<file path="src/rtl/combat_pkg.sv">
// Shared encodings, geometry constants and winner helpers for the fighter round referee.
package combat_pkg;

    typedef enum logic [1:0] {
        PH_COUNTDOWN = 2'd0,
        PH_FIGHT     = 2'd1,
        PH_KO        = 2'd2,
        PH_OVER      = 2'd3
    } phase_e;

    typedef enum logic [1:0] {
        WIN_NONE = 2'd0,
        WIN_P1   = 2'd1,
        WIN_P2   = 2'd2,
        WIN_DRAW = 2'd3
    } winner_e;

    localparam int SPRITE_W = 64;
    localparam int HEALTH_W = 3;
    localparam int DIST_W   = 11;

    function automatic logic [HEALTH_W-1:0] health_dec(input logic [HEALTH_W-1:0] h);
        return (h == {HEALTH_W{1'b0}}) ? h : h - {{(HEALTH_W-1){1'b0}}, 1'b1};
    endfunction

    // Called only once at least one health has reached zero.
    function automatic winner_e ko_winner(input logic [HEALTH_W-1:0] p1_h,
                                          input logic [HEALTH_W-1:0] p2_h);
        winner_e w;
        if ((p1_h == {HEALTH_W{1'b0}}) && (p2_h == {HEALTH_W{1'b0}})) begin
            w = WIN_DRAW;
        end else if (p2_h == {HEALTH_W{1'b0}}) begin
            w = WIN_P1;
        end else begin
            w = WIN_P2;
        end
        return w;
    endfunction

    function automatic winner_e timeout_winner(input logic [HEALTH_W-1:0] p1_h,
                                               input logic [HEALTH_W-1:0] p2_h);
        winner_e w;
        if (p1_h > p2_h) begin
            w = WIN_P1;
        end else if (p2_h > p1_h) begin
            w = WIN_P2;
        end else begin
            w = WIN_DRAW;
        end
        return w;
    endfunction

endpackage

</file>
<file path="src/rtl/hitstun_timer.sv">
// Per-player hitstun down-counter: loads on a hit, counts down on frame ticks, busy while nonzero.
module hitstun_timer #(
    parameter int FRAMES = 12
) (
    input  logic clk,
    input  logic reset,
    input  logic tick_i,
    input  logic load_i,
    input  logic clear_i,
    output logic busy_o
);

    localparam int CNT_W = $clog2(FRAMES + 1);

    logic [CNT_W-1:0] cnt_q;
    logic [CNT_W-1:0] cnt_d;

    // Next count: clear beats load beats the per-tick decrement.
    always_comb begin
        cnt_d = cnt_q;
        if (clear_i) begin
            cnt_d = {CNT_W{1'b0}};
        end else if (tick_i && load_i) begin
            cnt_d = CNT_W'(FRAMES);
        end else if (tick_i && (cnt_q != {CNT_W{1'b0}})) begin
            cnt_d = cnt_q - CNT_W'(1);
        end else begin
            cnt_d = cnt_q;
        end
    end

    // Counter register.
    always_ff @(posedge clk) begin
        if (reset) begin
            cnt_q <= {CNT_W{1'b0}};
        end else begin
            cnt_q <= cnt_d;
        end
    end

    assign busy_o = (cnt_q != {CNT_W{1'b0}});

endmodule

</file>
<file path="src/rtl/combat_referee.sv">
// Round controller and hit arbiter for the two-player fighter.
// Optional fight time limit is built in when ROUND_TIMER_EN is defined.
module combat_referee
    import combat_pkg::*;
#(
    parameter int REACH            = 32,
    parameter int HEALTH_MAX       = 3,
    parameter int HITSTUN_FRAMES   = 12,
    parameter int COUNTDOWN_FRAMES = 180,
`ifdef ROUND_TIMER_EN
    parameter int ROUND_FRAMES     = 5940,
`endif
    parameter int KO_HOLD_FRAMES   = 120
) (
    input  logic                clk,
    input  logic                reset,
    input  logic                frame_tick,
    input  logic [9:0]          p1_x,
    input  logic [9:0]          p2_x,
    input  logic                p1_active,
    input  logic                p2_active,
    output logic                p1_en,
    output logic                p2_en,
    output logic                p1_stun,
    output logic                p2_stun,
    output logic [HEALTH_W-1:0] p1_health,
    output logic [HEALTH_W-1:0] p2_health,
    output logic [1:0]          phase,
    output logic [1:0]          winner,
    output logic [1:0]          hit_pulse,
    output logic [6:0]          round_secs
);

    localparam int PH_CNT_MAX = (COUNTDOWN_FRAMES > KO_HOLD_FRAMES) ? COUNTDOWN_FRAMES : KO_HOLD_FRAMES;
    localparam int PH_CNT_W   = $clog2(PH_CNT_MAX + 1);

    phase_e                phase_q, phase_d;
    winner_e               winner_q, winner_d;
    logic [PH_CNT_W-1:0]   ph_cnt_q, ph_cnt_d;
    logic [HEALTH_W-1:0]   p1_health_q, p1_health_d;
    logic [HEALTH_W-1:0]   p2_health_q, p2_health_d;
    logic                  p1_done_q, p1_done_d;
    logic                  p2_done_q, p2_done_d;
    logic [1:0]            hit_pulse_q, hit_pulse_d;

    logic [DIST_W-1:0]     p1_front_s;
    logic [DIST_W-1:0]     p2_left_s;
    logic [DIST_W-1:0]     dist_s;
    logic                  in_range_s;
    logic                  p1_hits_s, p2_hits_s;
    logic                  p1_stun_s, p2_stun_s;
    logic                  stun_clear_s;

`ifdef ROUND_TIMER_EN
    localparam int RND_W = $clog2(ROUND_FRAMES + 1);
    logic [RND_W-1:0]      round_q, round_d;
`endif

    // Gap between P1's front edge and P2's left edge; overlapping sprites count as zero.
    assign p1_front_s = {1'b0, p1_x} + DIST_W'(SPRITE_W);
    assign p2_left_s  = {1'b0, p2_x};
    assign dist_s     = (p2_left_s > p1_front_s) ? (p2_left_s - p1_front_s) : {DIST_W{1'b0}};
    assign in_range_s = (dist_s <= DIST_W'(REACH));

    assign p1_hits_s = (phase_q == PH_FIGHT) & p1_active & in_range_s & ~p1_done_q & ~p2_stun_s;
    assign p2_hits_s = (phase_q == PH_FIGHT) & p2_active & in_range_s & ~p2_done_q & ~p1_stun_s;

    assign stun_clear_s = (phase_d == PH_KO) || (phase_d == PH_OVER);

    hitstun_timer #(.FRAMES(HITSTUN_FRAMES)) u_p1_stun (
        .clk     (clk),
        .reset   (reset),
        .tick_i  (frame_tick),
        .load_i  (p2_hits_s),
        .clear_i (stun_clear_s),
        .busy_o  (p1_stun_s)
    );

    hitstun_timer #(.FRAMES(HITSTUN_FRAMES)) u_p2_stun (
        .clk     (clk),
        .reset   (reset),
        .tick_i  (frame_tick),
        .load_i  (p1_hits_s),
        .clear_i (stun_clear_s),
        .busy_o  (p2_stun_s)
    );

    // Next-state: hit resolution, health, and round phase sequencing on each frame tick.
    always_comb begin
        phase_d     = phase_q;
        winner_d    = winner_q;
        ph_cnt_d    = ph_cnt_q;
        p1_health_d = p1_health_q;
        p2_health_d = p2_health_q;
        p1_done_d   = p1_done_q;
        p2_done_d   = p2_done_q;
        hit_pulse_d = 2'b00;
`ifdef ROUND_TIMER_EN
        round_d     = round_q;
`endif
        if (frame_tick) begin
            hit_pulse_d = {p2_hits_s, p1_hits_s};
            // Done latches the current swing and releases once the attack goes inactive.
            p1_done_d   = p1_active & (p1_done_q | p1_hits_s);
            p2_done_d   = p2_active & (p2_done_q | p2_hits_s);
            p1_health_d = p2_hits_s ? health_dec(p1_health_q) : p1_health_q;
            p2_health_d = p1_hits_s ? health_dec(p2_health_q) : p2_health_q;
            case (phase_q)
                PH_COUNTDOWN: begin
                    if (ph_cnt_q == PH_CNT_W'(COUNTDOWN_FRAMES - 1)) begin
                        phase_d  = PH_FIGHT;
                        ph_cnt_d = {PH_CNT_W{1'b0}};
`ifdef ROUND_TIMER_EN
                        round_d  = RND_W'(ROUND_FRAMES);
`endif
                    end else begin
                        ph_cnt_d = ph_cnt_q + PH_CNT_W'(1);
                    end
                end
                PH_FIGHT: begin
`ifdef ROUND_TIMER_EN
                    round_d = (round_q != {RND_W{1'b0}}) ? round_q - RND_W'(1) : round_q;
`endif
                    if ((p1_health_d == {HEALTH_W{1'b0}}) || (p2_health_d == {HEALTH_W{1'b0}})) begin
                        phase_d  = PH_KO;
                        winner_d = ko_winner(p1_health_d, p2_health_d);
                        ph_cnt_d = {PH_CNT_W{1'b0}};
`ifdef ROUND_TIMER_EN
                    end else if (round_q <= RND_W'(1)) begin
                        phase_d  = PH_KO;
                        winner_d = timeout_winner(p1_health_d, p2_health_d);
                        ph_cnt_d = {PH_CNT_W{1'b0}};
`endif
                    end else begin
                        phase_d = PH_FIGHT;
                    end
                end
                PH_KO: begin
                    if (ph_cnt_q == PH_CNT_W'(KO_HOLD_FRAMES - 1)) begin
                        phase_d  = PH_OVER;
                        ph_cnt_d = {PH_CNT_W{1'b0}};
                    end else begin
                        ph_cnt_d = ph_cnt_q + PH_CNT_W'(1);
                    end
                end
                PH_OVER: begin
                    phase_d = PH_OVER;
                end
                default: begin
                    phase_d  = PH_COUNTDOWN;
                    ph_cnt_d = {PH_CNT_W{1'b0}};
                end
            endcase
        end else begin
            hit_pulse_d = 2'b00;
        end
    end

    // State registers; reset aborts the round from any phase.
    always_ff @(posedge clk) begin
        if (reset) begin
            phase_q     <= PH_COUNTDOWN;
            winner_q    <= WIN_NONE;
            ph_cnt_q    <= {PH_CNT_W{1'b0}};
            p1_health_q <= HEALTH_W'(HEALTH_MAX);
            p2_health_q <= HEALTH_W'(HEALTH_MAX);
            p1_done_q   <= 1'b0;
            p2_done_q   <= 1'b0;
            hit_pulse_q <= 2'b00;
`ifdef ROUND_TIMER_EN
            round_q     <= {RND_W{1'b0}};
`endif
        end else begin
            phase_q     <= phase_d;
            winner_q    <= winner_d;
            ph_cnt_q    <= ph_cnt_d;
            p1_health_q <= p1_health_d;
            p2_health_q <= p2_health_d;
            p1_done_q   <= p1_done_d;
            p2_done_q   <= p2_done_d;
            hit_pulse_q <= hit_pulse_d;
`ifdef ROUND_TIMER_EN
            round_q     <= round_d;
`endif
        end
    end

    assign p1_en     = (phase_q == PH_FIGHT) & ~p1_stun_s;
    assign p2_en     = (phase_q == PH_FIGHT) & ~p2_stun_s;
    assign p1_stun   = p1_stun_s;
    assign p2_stun   = p2_stun_s;
    assign p1_health = p1_health_q;
    assign p2_health = p2_health_q;
    assign phase     = phase_q;
    assign winner    = winner_q;
    assign hit_pulse = hit_pulse_q;
`ifdef ROUND_TIMER_EN
    assign round_secs = 7'(round_q / RND_W'(60));
`else
    assign round_secs = 7'd0;
`endif

endmodule

</file>
<file path="config.mk">
export PLATFORM = asap7
export DESIGN_NAME = combat_referee
export DESIGN_NICKNAME = d
export VERILOG_FILES = /design/src/rtl/combat_pkg.sv /design/src/rtl/hitstun_timer.sv /design/src/rtl/combat_referee.sv
export SDC_FILE = /design/constraint.sdc
export NUM_CORES = 1
export LEC_CHECK = 0
export BUFFER_PORTS_ARGS = -buffer_cell BUFx2_ASAP7_75t_R
export CAP_MARGIN = 40
export CORE_MARGIN = 1.2
export CORE_UTILIZATION = 60
export CORNER = TC
export DETAILED_ROUTE_END_ITERATION = 12
export GPL_TIMING_DRIVEN = 0
export PLACE_DENSITY_LB_ADDON = 0.05
export SLEW_MARGIN = 10
export SYNTH_ARGS = -nofsm -noshare
export SYNTH_HDL_FRONTEND = slang
export SYNTH_SLANG_ARGS = --single-unit
</file>
<file path="constraint.sdc">
# times in ps, capacitances in fF
create_clock -name clk -period 573 [get_ports clk]
set_input_delay 85.95 -clock clk [delete_from_list [all_inputs] [get_ports clk]]
set_output_delay 85.95 -clock clk [all_outputs]
set_load 5 [all_outputs]
</file>
==> key figures <==
Routing
  – M2 Wirelength: 215 um
  – Drt pass-1 iters: 4
  – Via/cell ratio: between 6 and 7
  – Post-DR wirelength/cell: ~1.5 um
  – Vias post-DR: 2630
  – DRT antenna net count: 0
  – 1st-iter DRT viols: 36
  – M4 routed WL: between 50 and 60 um
  – M3 wire len: 295 um
  – Number of remaining DRC errors: 0
  – Drt total wl: 591 um

STA
  – Slew headroom: 74.5%
  – Max Clk Rate: 2.50 GHz
  – Max Slew Vio Count: 0
  – Minimum clock period: 400 ps
  – Fin Clk Skew: 4.99 ps
  – Setup TNS Final: 0 ps
  – Fin Hold WS: roughly 55 ps
  – Final worst slack: approximately 170 ps
  – # setup viols final: 0
  – Final period util: roughly 70%
  – Worst-Margin Slew: between 80 and 90 ps
  – Final hold vios: 0
  – RSZ-0062 raised after global routing: false

Floorplan
  – Die ar.: 102 um^2
  – Die Y: 10.1 um
  – Die Span X: just over 10 um
  – I/O pin count: 48
  – Site row count: 27
  – Starting Density: 64.0%
  – Core Region: 55.5 um^2

Yosys
  – Simple-gate share of the synthesized area: 25.5%
  – Register area share after synthesis: about a quarter
  – Synthesized-area fraction occupied by xor and xnor cells: 9.15%
  – Largest family of logic cells by synthesized area: compound AO/OA/AOI/OAI gates
  – Yosys reg bits: 30
  – Post-synthesis adder-cell area fraction: 2.59%
  – Yosys cell types: 39
  – Mapped Avg Cell Area: approximately 0.12 um^2
  – Asr flop ratio synth: 0%
  – Dominant synthesized flop cell: DFFHQNx1
  – Cells after synthesis: 299
  – Post-synthesis compound-gate area fraction: 28.7%
  – Synthesis Warnings: 1
  – Cell Area, Synth: around 36 um^2

Global route
  – M3 Usage GRT: 15.2%
  – GRT busiest layer: M3
  – Largest net degree at the start of global routing: 11
  – Number of global-route vias before repair: 2460
  – GRT M4 Usage: 3.02%
  – GR Layer Usage M2: 14.9%
  – First-pass GRT wire length: 995 um
  – GRT Util Overall: 7.41%
  – Total gr overflow: 0

Critical path
  – Worst Path Required: slightly above 600 ps
  – Reg2Reg Setup Slack: 205 ps
  – Worst setup path start: p2_x[4]
  – Slowest library cell on the worst path: AOI211x1
  – CP startpoint kind: input port
  – Reg-to-Reg End: u_p2_stun.cnt_q[1]
  – Worst r2r path cells: 10
  – Crit Path Class: in -> reg
  – Crit path max fanout: 8
  – Worst path cell trace: BUFx2 > XNOR2x1 > OA211x2 > OA31x2 > OA31x2 > XOR2x2 > OA211x2 > AO31x2 > AO21x2 > AOI211x1 > AND2x2
  – CP max stage delay: ~45 ps
  – Crit path DAT: 437 ps
  – Crit path to: u_p2_stun.cnt_q[0]
  – Worst R2R Start: phase[0]
  – Critical Path End Type: flip-flop

Clock network
  – Worst-path clk slew: 27 ps
  – Post-CTS sizing: 0
  – Clock Tree Buf Depth: 2
  – CTS Sinks: 30
  – CTS tree: built
  – CTS HTree Levels: 2
  – Setup Buffers After CTS: 0
  – Root Driver: BUFx2
  – CTS Hold Buffers Added: 0
  – Worst skew pair latency: 51 ps
  – CTS buffer count: 5

Run
  – Max_cap viols: 0

Final layout
  – Antenna fix cells: 0
  – Layout area overhead: 14.3%
  – Most common library cell in the layout ignoring fill and taps: BUFx2
  – Nets: 371
  – Final Instance Area: 40.6 um^2
  – Filler instances: 299
  – Register Area: 8.75 um^2
  – Most frequent cells in the layout: BUFx2 (55), INVx1 (39), DFFHQNx1 (30)
  – Multi-input gate area: 23.4 um^2
  – Layout cell share with drive strength beyond 1: 45.8%

Power
  – Total power draw: 0.000201 W
  – Clock network power share: 20.7%
  – Part of the power in combinational logic: between 40% and 50%
  – Pwr dens: 4960 nW/um^2
  – Internal power: roughly 0.00013 W
  – Pleak: 36.2 nW
  – Maximum vdd ir drop: 1.01 mV
  – Switching share of power: between 30 and 40%
  – Sequential power share: 37.3%
  – Sw power: 0.0000683 W

Hold path
  – Hold Path Class: reg -> reg

Placement
  – Detailed placer's ending HPWL: 496 um
  – Pre-CTS setup slack: 113 ps
  – IO buf count: 34
  – RePlAce Congestion: between 0.5 and 0.6
  – Placed cell area: 39.8 um^2

Status
  – Status: finished clean
-- cell families after synthesis --
| kind of cell | Yosys count |
|---|---|
| xor+xnor | 20 |
| simple gates | 96 |
| fa+ha+maj | 7 |
| buf+inv | 59 |
| compound gates | 86 |
| other cells | 1 |
| flops | 30 |
-- cell usage after synthesis (all sizes together) (2+ instances only) --
master / count / area share, %
AOI21: 10 / 3.3
OA31: 3 / 1.8
AO21: 14 / 3.5
AO32: 4 / 1.3
NAND2: 13 / 3.2
BUF: 19 / 4.4
AND4: 4 / 1.1
AO221: 2 / 0.82
XNOR2: 13 / 6.0
OAI21: 10 / 3.3
NAND3: 5 / 2.3
OA21: 24 / 6.9
DFFHQN: 30 / 25
MAJ: 7 / 2.6
XOR2: 7 / 3.2
NOR2: 9 / 2.2
AND2: 24 / 5.9
INV: 40 / 5.0
AOI221: 2 / 1.1
OR3: 11 / 2.7
OR5: 2 / 0.66
AND3: 16 / 3.9
OA211: 11 / 3.6
OR2: 6 / 1.5
OR4: 4 / 1.1
-- registers in the layout, summed over array words and instances (netlist names) --
| register | count |
|---|---|
| ph_cnt_q | 8 |
| u_p1_stun.cnt_q | 4 |
| p1_health | 3 |
| phase | 2 |
| u_p2_stun.cnt_q | 4 |
| p1_done_q | 1 |
| winner | 2 |
| hit_pulse | 2 |
| p2_done_q | 1 |
| p2_health | 3 |
-- final cells by class --
type                    count  area share, %
flip-flops and latches     30           21.6
plain buffers              19           3.84
clock buffers               8           1.87
inverters                  40           4.35
tie cells                   7          0.754
repair buffers             34           6.11
well taps                  54           3.88
multi-input cells         209           57.7
-- worst max-delay path, delay by kind of cell --
| family | cells | cell delay, ps |
|---|---|---|
| simple gates | 1 | 34 |
| xor+xnor | 2 | 51 |
| compound gates | 7 | 243 |
| buf+inv | 1 | 21 |
-- power by group through the flow --
| stage | clock [W] | combinational, W | sequential, W |
|---|---|---|---|
| floorplan | 0 | 0.0000720 | 0.0000774 |
| global placement | 0 | 0.0000842 | 0.0000778 |
| finish | 0.0000416 | 0.0000847 | 0.0000752 |
| global route | 0.0000439 | 0.0000887 | 0.0000755 |
| CTS | 0.0000419 | 0.0000852 | 0.0000752 |
| detailed placement | 0 | 0.0000850 | 0.0000780 |
-- how the worst min path moves through the flow --
stage | from | to | slack, ps | cells after the start
3_3_place_gp | ph_cnt_q[7] | ph_cnt_q[7] | 55 | 1
2_1_floorplan | ph_cnt_q[7] | ph_cnt_q[7] | 52 | 1
5_1_grt | ph_cnt_q[7] | ph_cnt_q[7] | 56 | 1
6_report | ph_cnt_q[7] | ph_cnt_q[7] | 55 | 1
3_5_place_dp | ph_cnt_q[7] | ph_cnt_q[7] | 55 | 1
4_1_cts | ph_cnt_q[7] | ph_cnt_q[7] | 54 | 1
-- per-layer routing --
| metal | part of all wire [%] | vias to the layer above |
|---|---|---|
| M1 | - | 1108 |
| M2 | 36 | 1370 |
| M3 | 50 | 126 |
| M4 | 9.1 | 26 |
| M5 | 4.4 | 0 |
| M6 | 0 | 0 |
| M7 | 0 | - |
-- through the flow --
stage,utilization (%),std cells
after global placement,71.8,393
after global routing,73.1,401
after detailed placement,71.8,393
after CTS,73.1,401
final,73.1,401
after floorplan,-,305
(Power assumes the default switching activity.)
